**config.mk**
```make
export PLATFORM = ihp-sg13g2
export DESIGN_NAME = bus_responder
export DESIGN_NICKNAME = d
export VERILOG_FILES = /design/src/rtl/bus_responder_pkg.sv /design/src/rtl/bus_responder_mmio.sv /design/src/rtl/bus_responder.sv
export SDC_FILE = /design/constraint.sdc
export NUM_CORES = 1
export LEC_CHECK = 0
export ABC_AREA = 0
export ABC_CLOCK_PERIOD_IN_PS = 2900
export BUFFER_PORTS_ARGS = -buffer_cell sg13g2_buf_2
export CAP_MARGIN = 20
export CORE_MARGIN = 20
export CORE_UTILIZATION = 50
export DETAILED_ROUTE_END_ITERATION = 8
export PLACE_DENSITY = 0.75
export SLEW_MARGIN = 20
export SYNTH_ARGS = -nofsm -noshare
export SYNTH_HDL_FRONTEND = slang
export SYNTH_HIERARCHICAL = 1
export SYNTH_SLANG_ARGS = --single-unit
```
**constraint.sdc**
```tcl
create_clock -name clk -period 2.9 [get_ports clk]
set_input_delay 0.58 -clock clk [delete_from_list [all_inputs] [get_ports clk]]
set_output_delay 0.58 -clock clk [all_outputs]
set_load 0.1 [all_outputs]
```
**src/rtl/bus_responder_pkg.sv**
```systemverilog
// Shared definitions for the cpu-side bus responder: FSM state encoding,
// default MMIO page selector and MMIO register offsets.
// No logic; imported by bus_responder and mmio_regs.
package bus_pkg;

    typedef enum logic [1:0] {
        ST_IDLE    = 2'd0,
        ST_RD_WAIT = 2'd1,
        ST_ACK     = 2'd2
    } state_e;

    // bus_addr[13:8] value that maps the 256-word MMIO page over SPRAM
    localparam logic [5:0] MMIO_PAGE_DEF = 6'h3F;

    localparam logic [7:0] REG_DBG     = 8'd0;
    localparam logic [7:0] REG_CNT_LO  = 8'd1;
    localparam logic [7:0] REG_CNT_HI  = 8'd2;
    localparam logic [7:0] REG_SCRATCH = 8'd3;

endpackage

```
**src/rtl/bus_responder_mmio.sv**
```systemverilog
// MMIO register file: DBG (2 bits), free-running cycle counter with
// CNT_HI snapshot, SCRATCH; combinational read mux, writes at the clock edge.
// Ports: clk, rst (async high), wr_en/rd_en strobes, offset, wdata, rdata, dbg.
module mmio_regs
    import bus_pkg::*;
#(
    parameter int DATA_W = 16,
    parameter int CNT_W  = 32
) (
    input  logic              clk,
    input  logic              rst,
    input  logic              wr_en,
    input  logic              rd_en,
    input  logic [7:0]        offset,
    input  logic [DATA_W-1:0] wdata,
    output logic [DATA_W-1:0] rdata,
    output logic [1:0]        dbg
);

    localparam logic [CNT_W-1:0] CNT_ONE = 1;

    logic [1:0]        dbg_q;
    logic [DATA_W-1:0] scratch_q;
    logic [CNT_W-1:0]  cnt_q;
    logic [DATA_W-1:0] snap_q;

    always_ff @(posedge clk or posedge rst) begin
        if (rst) begin
            dbg_q     <= '0;
            scratch_q <= '0;
            cnt_q     <= '0;
            snap_q    <= '0;
        end else begin
            // wraps silently at all-ones
            cnt_q <= cnt_q + CNT_ONE;
            if (wr_en) begin
                case (offset)
                    REG_DBG:     dbg_q     <= wdata[1:0];
                    REG_SCRATCH: scratch_q <= wdata;
                    default:     ;
                endcase
            end
            // Latch the upper half with the same pre-increment value the
            // lower half returns, so LO-then-HI reads are coherent.
            if (rd_en && (offset == REG_CNT_LO)) begin
                snap_q <= cnt_q[CNT_W-1 -: DATA_W];
            end
        end
    end

    always_comb begin
        rdata = '0;
        case (offset)
            REG_DBG:     rdata = {{(DATA_W-2){1'b0}}, dbg_q};
            REG_CNT_LO:  rdata = cnt_q[DATA_W-1:0];
            REG_CNT_HI:  rdata = snap_q;
            REG_SCRATCH: rdata = scratch_q;
            default:     rdata = '0;
        endcase
    end

    assign dbg = dbg_q;

endmodule

```
**src/rtl/bus_responder.sv**
```systemverilog
// Target end of the cpu cyc/write/ack bus: fixed-latency SPRAM front plus MMIO page decode.
// Latency: SPRAM write and MMIO ack in cycle 2, SPRAM read ack in cycle 3; one-cycle ack pulse.
// Backpressure: initiator holds cyc/addr until ack; a new request is taken the cycle after ack.
// Ports: clk, rst (async high); bus_addr/bus_wrdata/bus_cyc/bus_write in, bus_rddata/bus_ack out;
//        ram_addr/ram_din/ram_wren/ram_cs out, ram_dout in; dbg0/dbg1 debug outputs.
module bus_responder
    import bus_pkg::*;
#(
    parameter int         ADDR_W    = 14,
    parameter int         DATA_W    = 16,
    parameter logic [5:0] MMIO_PAGE = MMIO_PAGE_DEF,
    parameter int         CNT_W     = 32
) (
    input  logic              clk,
    input  logic              rst,
    input  logic [ADDR_W-1:0] bus_addr,
    input  logic [DATA_W-1:0] bus_wrdata,
    input  logic              bus_cyc,
    input  logic              bus_write,
    output logic [DATA_W-1:0] bus_rddata,
    output logic              bus_ack,
    output logic [ADDR_W-1:0] ram_addr,
    output logic [DATA_W-1:0] ram_din,
    output logic              ram_wren,
    output logic              ram_cs,
    input  logic [DATA_W-1:0] ram_dout,
    output logic              dbg0,
    output logic              dbg1
);

    state_e            state_q, state_d;
    logic [DATA_W-1:0] rddata_q;
    logic              ack_q;

    logic              is_mmio;
    logic              ram_sel;
    logic              mmio_wr;
    logic              mmio_rd;
    logic [DATA_W-1:0] mmio_rdata;
    logic [1:0]        dbg;

    assign is_mmio = (bus_addr[ADDR_W-1 -: 6] == MMIO_PAGE);

    always_comb begin
        state_d = state_q;
        ram_sel = 1'b0;
        mmio_wr = 1'b0;
        mmio_rd = 1'b0;
        case (state_q)
            ST_IDLE: begin
                if (bus_cyc) begin
                    if (is_mmio) begin
                        mmio_wr = bus_write;
                        mmio_rd = !bus_write;
                        state_d = ST_ACK;
                    end else begin
                        ram_sel = 1'b1;
                        state_d = bus_write ? ST_ACK : ST_RD_WAIT;
                    end
                end
            end
            ST_RD_WAIT: state_d = ST_ACK;
            // cyc is still high here; ignoring it keeps the ack cycle clean
            ST_ACK:     state_d = ST_IDLE;
            default:    state_d = ST_IDLE;
        endcase
    end

    // Gate with rst so the SPRAM never sees a strobe while reset is held,
    // even though the state register already reads IDLE.
    assign ram_cs   = ram_sel && !rst;
    assign ram_wren = ram_cs && bus_write;
    assign ram_addr = bus_addr;
    assign ram_din  = bus_wrdata;

    always_ff @(posedge clk or posedge rst) begin
        if (rst) begin
            state_q  <= ST_IDLE;
            ack_q    <= 1'b0;
            rddata_q <= '0;
        end else begin
            state_q <= state_d;
            ack_q   <= (state_d == ST_ACK);
            if (mmio_rd) begin
                rddata_q <= mmio_rdata;
            end else if (state_q == ST_RD_WAIT) begin
                rddata_q <= ram_dout;
            end
        end
    end

    mmio_regs #(
        .DATA_W (DATA_W),
        .CNT_W  (CNT_W)
    ) u_regs (
        .clk    (clk),
        .rst    (rst),
        .wr_en  (mmio_wr),
        .rd_en  (mmio_rd),
        .offset (bus_addr[7:0]),
        .wdata  (bus_wrdata),
        .rdata  (mmio_rdata),
        .dbg    (dbg)
    );

    assign bus_rddata = rddata_q;
    assign bus_ack    = ack_q;
    assign dbg0       = dbg[0];
    assign dbg1       = dbg[1];

endmodule
```
Word level (Yosys, flattened, before mapping)
Cells that the tools add are included.
{ "classes": {"add_sub_neg": 1, "multipliers": 0, "n_div": 0, "n_lt_le_gt_ge": 0, "eq_ne": 6, "n_shift": 0, "muxes": 16, "bitwise": 0, "n_reduce_logical": 10} }
{ "op_table": {"columns": ["cell", "n"], "rows": [
  ["16-bit one-hot mux with 4 select lines", 1],
  ["32-bit by 1-bit adder with 32-bit output (second input constant)", 1],
  ["16-bit 2-to-1 mux", 2],
  ["8-bit by 2-bit equality test with 1-bit output (second input constant)", 2],
  ["1-bit 2-to-1 mux", 9],
  ["8-bit by 1-bit equality test with 1-bit output (second input constant)", 1],
  ["8-bit logical NOT", 1],
  ["6-bit equality test (second input constant)", 1],
  ["2-bit 2-to-1 mux", 3],
  ["2-bit one-hot mux with 2 select lines", 1],
  ["2-bit AND reduction", 2],
  ["1-bit logical AND", 3],
  ["2-bit by 1-bit equality test with 1-bit output (second input constant)", 1],
  ["2-bit equality test (second input constant)", 1],
  ["1-bit logical NOT", 2],
  ["2-bit logical NOT", 1],
  ["2-bit nonzero test", 1]
]} }
{ "totals": {"reg_bits": 85, "latchBits": 0, "mem_bits_rw": 0, "mem_bits_ro": 0, "in_bits": 50, "output_inout_bits": 51, "elab_cells": 40, "mem_count": 0} }

Depth between registers and ports, before layout
Gate-level depths: netlist of the first run.
{ "logic_depth": {"ltp_word": 6, "mapped_depth": 7, "ltp_nobuf": 5} }

By module
Netlist of the first run, hierarchy kept.
{ "modules_own_cells": {"columns": ["module", "instances", "cells_each", "area_each_um2"], "rows": [
  ["mmio_regs", 1, 256, 5709.4],
  ["bus_responder", 1, 103, 1950.5]
]} }

Worst setup path before layout of the first run
OpenSTA, ideal clock, no wires.
{ "synth_path": {"kind": "input to output", "startpoint": "input bus_cyc", "endpoint": "output ram_wren", "t_arrival_ns": 2.196, "required_ns": 2.320, "setup_slack_ns": 0.124, "stages": 3, "n_path_buf": 0, "path_cell_list": "nand2_1 -> nor3_1 -> and2_1"} }
{ "synth_via": {"elab_chain_len": 4} }
{ "synth_rtl": {"columns": ["item", "line", "text"], "rows": [
  ["start, declared", "bus_responder.sv:18", "input logic bus_cyc,"],
  ["1-bit 2-to-1 mux", "bus_responder.sv:51", "if (bus_cyc) begin"],
  ["1-bit 2-to-1 mux", "bus_responder.sv:49", "case (state_q)"],
  ["1-bit logical AND", "bus_responder.sv:71", "assign ram_cs = ram_sel && !rst;"],
  ["net ram_cs", "bus_responder.sv:25", "output logic ram_cs,"],
  ["1-bit logical AND", "bus_responder.sv:72", "assign ram_wren = ram_cs && bus_write;"],
  ["end, declared", "bus_responder.sv:24", "output logic ram_wren,"]
]} }
The timed path passes the listed nets, and every way through them passes these cells.

==> metrics.md, run 1 <==
| Metric | Value |
|---|---|
| Post_cts resized | `0` |
| Vias in the first global route | `3013` |
| Clock Skew | `0.00437 ns` |
| PwrDens | `336 nW/um^2` |
| Worst Max-Slew Pin Slew | `0.523 ns` |
| Placed insts | `440` |
| Max cap viols | `0` |
| Compound-cell area share of the yosys netlist | `2.22%` |
| CTS sink cnt | `84` |
| Worst setup margin | `1.04 ns` |
| Total GRT Usage | `6.59%` |
| Worst Setup Start Kind | `flop` |
| Post-route setup TNS | `0 ns` |
| CTS Buf Count | `17` |
| Root Driver | `buf_4` |
| Pleak | `444 nW` |
| CTS HTree Levels | `4` |
| Largest family of logic cells by synthesized area | `multiplexers` |
| Clk slew on worst S/H paths | `0.03 ns` |
| Residual DRC count | `0` |
| Clk Latency, worst-skew pair | `0.33 ns` |
| Top cell type's share of synthesized area | `53.7%` |
| DR WL Metal4 | `241 um` |
| Fill count | `741` |
| First-pass iteration count of the detailed router | `4` |
| GPL Wtd Cong | `0.508` |
| TritonCTS clock tree | `done` |
| Routed WL | `12700 um` |
| Period utilization | `64.1%` |
| Tap cell count | `0` |
| Core ar. | `14900 um^2` |
| Max-fanout violation count | `1` |
| Diodes inserted | `0` |
| Register area share after synthesis | `53.7%` |
| Setup Crit Path Kind | `reg -> out` |
| DP HPWL | `10400 um` |
| Antenna Nets Post-Route | `0` |
| Die width | `164 um` |
| Critical Path RT | `2.32 ns` |
| DRT iter0 DRCs | `137` |
| Final hold vios | `0` |
| Xor-xnor portion of the synthesized cell area | `5.87%` |
| Post-Syn Instances | `359` |
| Worst Path Arrival | `1.28 ns` |
| Element type at the critical path end | `primary output` |
| I/O Pins | `101` |
| Failing checks | `max-fanout violations` |
| Final number of setup-violating endpoints | `0` |
| Slew margin rel. | `79.1%` |
| Yosys reg bits | `84` |
| Fin. max-slew vios | `0` |
| First-pass GRT wire length | `19800 um` |
| Final min period | `1.86 ns` |
| Per-cell routed wire length | `27.1 um` |
| Mapped cell area | `7660 um^2` |
| Synth area leader | `dfrbpq_1` |
| Status | `finished, violations left` |
| Initial Utilization | `51.3%` |
| RSZ-0062 raised after global routing | `no` |
| Placed cell area | `8310 um^2` |
| Clock Tree Buf Depth | `2` |
| Initial antenna violation count | `0` |
| CTS hold repair buffers | `0` |
| Post-synthesis mux area share | `20.1%` |
| Largest net degree at the start of global routing | `17` |
| Port buffer count | `100` |
| WL Metal2 | `6930 um` |
| Fin cells | `469` |
| Vias | `2826` |
| Avg Cell Area, Syn | `21.3 um^2` |
| Avg Vias per Cell | `6.03` |
| Syn nets | `409` |
| Crit-path max FO | `4` |
| Commonest non-fill, non-tap cell in the layout | `buf_2` |
| Row count | `32` |
| Metal3 wire length | `5560 um` |
| P&R area growth vs syn | `14.4%` |
| Synth Warn # | `4` |
| Most frequent cells in the layout | `buf_2 (102), dfrbpq_1 (84), mux2_1 (74), buf_1 (27), xnor2_1 (26)` |
| Synth cell types | `30` |
| Die area | `26800 um^2` |
| Post-synthesis simple-gate area fraction | `11.3%` |
| Die Height | `164 um` |
| Grt total ovfl | `0` |
| Largest cells by area after synthesis | `dfrbpq_1 (54%), mux2_1 (18%), xnor2_1 (4.9%)` |
| Nets | `509` |
| Worst Hold Class | `reg -> reg` |
| Total power | `2.95 mW` |
| Final Cell Area | `8770 um^2` |
| Post-Place Setup Slack | `0.821 ns` |
| Max Freq | `0.538 GHz` |
| Share of layout cells above drive strength 1 | `28.8%` |
| IR Drop Worst-Case VDD | `3.88 mV` |
| Post-CTS Setup Repair Bufs | `0` |
## layer usage
metal   track usage (%)  share of wire, %  up-vias
Metal5                0                 0        -
Metal2             16.5                54     1272
Metal1                -                 -     1506
Metal4            0.172               1.9        0
Metal3             10.4                44       48
## Yosys cell counts, drive strengths merged
cell	n
nand3	11
or2	1
xnor2	26
nand4	18
nor2	22
mux4	2
nand2b	2
o21ai	1
and4	2
xor2	5
mux2	80
buf	48
inv	8
nor3	8
a22oi	14
nor4	4
dfrbpq	84
nand2	13
nor2b	3
and2	6
a21oi	1
## critical path: stages (launching register included)
cell and delay [ns]:
dfrbpq_1 0.19, nor2_1 0.11, nand2_1 0.14, nor3_1 0.16
and2_1 0.12, buf_2 0.21
## cell type report
type | instances | area, um^2 | share of cell area, %
sequential | 84 | 4120 | 46.9
clock inverter | 12 | 65.3 | 0.745
multi-input combinational | 219 | 3030 | 34.5
inverter | 8 | 43.5 | 0.497
clock buffer | 17 | 392 | 4.47
timing repair buffer | 129 | 1120 | 12.8
## cells by family after synthesis
| kind of cell | after synthesis |
|---|---|
| AO/OA/AOI/OAI | 16 |
| XOR/XNOR | 31 |
| buffers and inverters | 56 |
| flip-flops | 84 |
| multiplexers | 82 |
| AND/OR/NAND/NOR | 90 |
## path summary, 6_finish.rpt
kind | startpoint | end | slack, ns | cells after the start
min reg2reg | bus_ack | bus_ack | 0.27 | 1
max reg2reg | bus_ack | u_regs/scratch_q[5] | 1.15 | 6
min in group asynchronous | rst | state_q[0] | 0.53 | 2
min | bus_ack | bus_ack | 0.27 | 1
max in group asynchronous | rst | u_regs/cnt_q[21] | 1.71 | 5
max | bus_ack | ram_wren | 1.04 | 5
## power by group
group / internal [mW] / switching (mW)
logic: 0.150 / 0.406
clock network: 0.428 / 0.289
registers: 1.65 / 0.0200
## registers in the layout, indices dropped and copies added (netlist names)
name / count
bus_ack: 1
bus_rddata: 16
state_q: 1
u_regs/cnt_q: 32
u_regs/dbg: 2
u_regs/scratch_q: 16
u_regs/snap_q: 16
## per-stage QoR
stage / hold slack, ns / util [%]
after floorplan: 0.260 / -
after global placement: 0.263 / 55.7
after detailed placement: 0.269 / 55.7
after CTS: 0.280 / 58.7
after global routing: 0.303 / 58.7
final: 0.275 / 58.7
Power figures use the tool's default switching activity.
==> inputs of run 2 (changes only) <==
Settings changed: ABC_CLOCK_PERIOD_IN_PS 2900 to 1600, CORE_UTILIZATION 50 to 49, PLACE_DENSITY 0.75 to 0.76.
Clock period 2.9 ns to 1.6 ns, I/O delays scaled along.
==> run 2 against run 1 <==
- the run still ends with max-fanout violations unresolved
- worst setup slack lost 0.92 ns
- die area up 1.5%
- flip-flop and latch count did not move
- clock power is 84% higher
- power is 82% higher
- hold slack got worse by 0.13 ns
- largest cell class unchanged
- via count about the same
- non-clock buffer count rose by 12
- sequential power is 81% higher
==> metrics.md, run 2 (synthesis results as in run 1) <==
| Metric | Value |
|---|---|
| Status | `finished, violations left` |
| Failing checks | `max-fanout violations` |
| Vias | `2824` |
| PwrDens | `603 nW/um^2` |
| Vias in the first global route | `3022` |
| DR WL Metal4 | `246 um` |
| Commonest non-fill, non-tap cell in the layout | `buf_2` |
| Worst Setup Start Kind | `flop` |
| IR Drop Worst-Case VDD | `7.37 mV` |
| Final number of setup-violating endpoints | `0` |
| RSZ-0062 raised after global routing | `no` |
| Hold_ws | `0.143 ns` |
| Nets | `521` |
| Max FFs per register | `32` |
| First-pass iteration count of the detailed router | `4` |
| CP cell instances | `nor2_2 > nand2_2 > nor3_2 > and2_2 > buf_2` |
| Post-CTS Setup Repair Bufs | `0` |
| Port buffer count | `100` |
| Crit path max-delay family | `simple AND/OR/NAND/NOR gates` |
| Period utilization | `92.3%` |
| CP max stage delay | `0.21 ns` |
| CTS Buf Count | `17` |
| Total GRT Usage | `6.94%` |
| Placed insts | `452` |
| Clock Skew | `0.00411 ns` |
| Initial antenna violation count | `0` |
| Worst Max-Slew Pin Slew | `0.324 ns` |
| P&R area growth vs syn | `16.1%` |
| Core ar. | `15100 um^2` |
| Antenna Nets Post-Route | `0` |
| Metal2 usage | `18.8%` |
| Clk Latency, worst-skew pair | `0.34 ns` |
| Worst Hold Class | `in -> reg` |
| Die Height | `165 um` |
| Grt total ovfl | `0` |
| Metal3 wire length | `5420 um` |
| Worst Path Buf+Inv | `1` |
| Final min period | `1.48 ns` |
| Grt peak-use layer | `Metal2` |
| Clock Tree Buf Depth | `2` |
| Slew margin rel. | `87.1%` |
| Die width | `165 um` |
| Fin. max-slew vios | `0` |
| Post_cts resized | `0` |
| Final hold vios | `0` |
| CTS hold repair buffers | `0` |
| Crit path from | `state_q[0]` |
| Register bank with the most flops | `u_regs/cnt_q` |
| Pleak | `443 nW` |
| DRT iter0 DRCs | `127` |
| DP HPWL | `11000 um` |
| Reg2reg start | `u_regs/cnt_q[13]` |
| Crit-path max FO | `4` |
| Max-fanout violation count | `1` |
| Metal3 Use GR | `10.0%` |
| Diodes inserted | `0` |
| Largest net degree at the start of global routing | `17` |
| Critical Path RT | `1.28 ns` |
| Most frequent cells in the layout | `buf_2 (104), dfrbpq_1 (83), mux2_1 (74), buf_1 (36), xnor2_1 (26)` |
| Max cap viols | `0` |
| Clk slew on worst S/H paths | `0.03 ns` |
| Setup Crit Path Kind | `reg -> out` |
| Row count | `32` |
| Routing usage on Metal4 | `0%` |
| I/O Pins | `101` |
| Residual DRC count | `0` |
| First-pass GRT wire length | `20800 um` |
| CP max-delay cell | `buf_2` |
| CTS sink cnt | `84` |
| Max Freq | `0.677 GHz` |
| Tap cell count | `0` |
| Share of layout cells above drive strength 1 | `29.9%` |
| Avg Vias per Cell | `5.87` |
| Routed WL | `13400 um` |
| Root Driver | `buf_4` |
| Critical path depth in cells | `5` |
| Fin cells | `481` |
| Initial Utilization | `50.7%` |
| TritonCTS clock tree | `done` |
| R2R depth | `5` |
| Worst Hold Launch | `bus_write` |
| WL Metal2 | `7750 um` |
| GPL Wtd Cong | `0.478` |
| CTS HTree Levels | `4` |
| Worst Path Arrival | `1.16 ns` |
| Element type at the critical path end | `primary output` |
| WHS Path Cells | `2` |
| Per-cell routed wire length | `27.9 um` |
| Die area | `27200 um^2` |
[run 2: worst register-to-register path, stage delays in order, from the launching register on]
cell and delay, ns:
dfrbpq_1 0.24, nand4_1 0.29, nor3_2 0.28, buf_2 0.19
nand4_1 0.15, xnor2_1 0.13
[run 2: per-layer routing]
layer | part of all wire [%] | vias to the layer above
Metal3 | 40 | 48
Metal5 | 0 | -
Metal4 | 1.8 | 0
Metal1 | - | 1538
Metal2 | 58 | 1238
[run 2: worst paths after layout]
path | to | slack, ns
worst min register to register | bus_ack | 0.26
min in group asynchronous | u_regs/scratch_q[0] | 0.21
worst min-delay path | state_q[0] | 0.14
worst max-delay path | ram_wren | 0.12
max in group asynchronous | u_regs/cnt_q[6] | 0.86
worst max register to register | u_regs/cnt_q[27] | 0.21
[run 2: cell type report]
type	instances	area, um^2
fill	787	6200
sequential	84	4120
multi-input combinational	219	3040
timing repair buffer	141	1230
clock buffer	17	392
clock inverter	12	65.3
inverter	8	45.4
[run 2: stage by stage]
step / setup TNS, ns / instance area, um^2 / util [%] / power, mW / setup WS [ns]
after floorplan: -0.130 / 7680 / - / 3.87 / -0.130
after global placement: 0 / 8440 / 55.9 / 4.08 / 0.177
after detailed placement: 0 / 8440 / 55.9 / 4.08 / 0.146
after CTS: 0 / 8890 / 58.9 / 5.40 / 0.109
after global routing: 0 / 8890 / 58.9 / 5.52 / 0.0401
final: 0 / 8890 / 58.9 / 5.36 / 0.124
[run 2: report_power, final]
group / switching [mW] / total (mW) / internal, mW
Clock: 0.540 / 1.32 / 0.776
Combinational: 0.739 / 1.02 / 0.276
Sequential: 0.0372 / 3.03 / 2.99
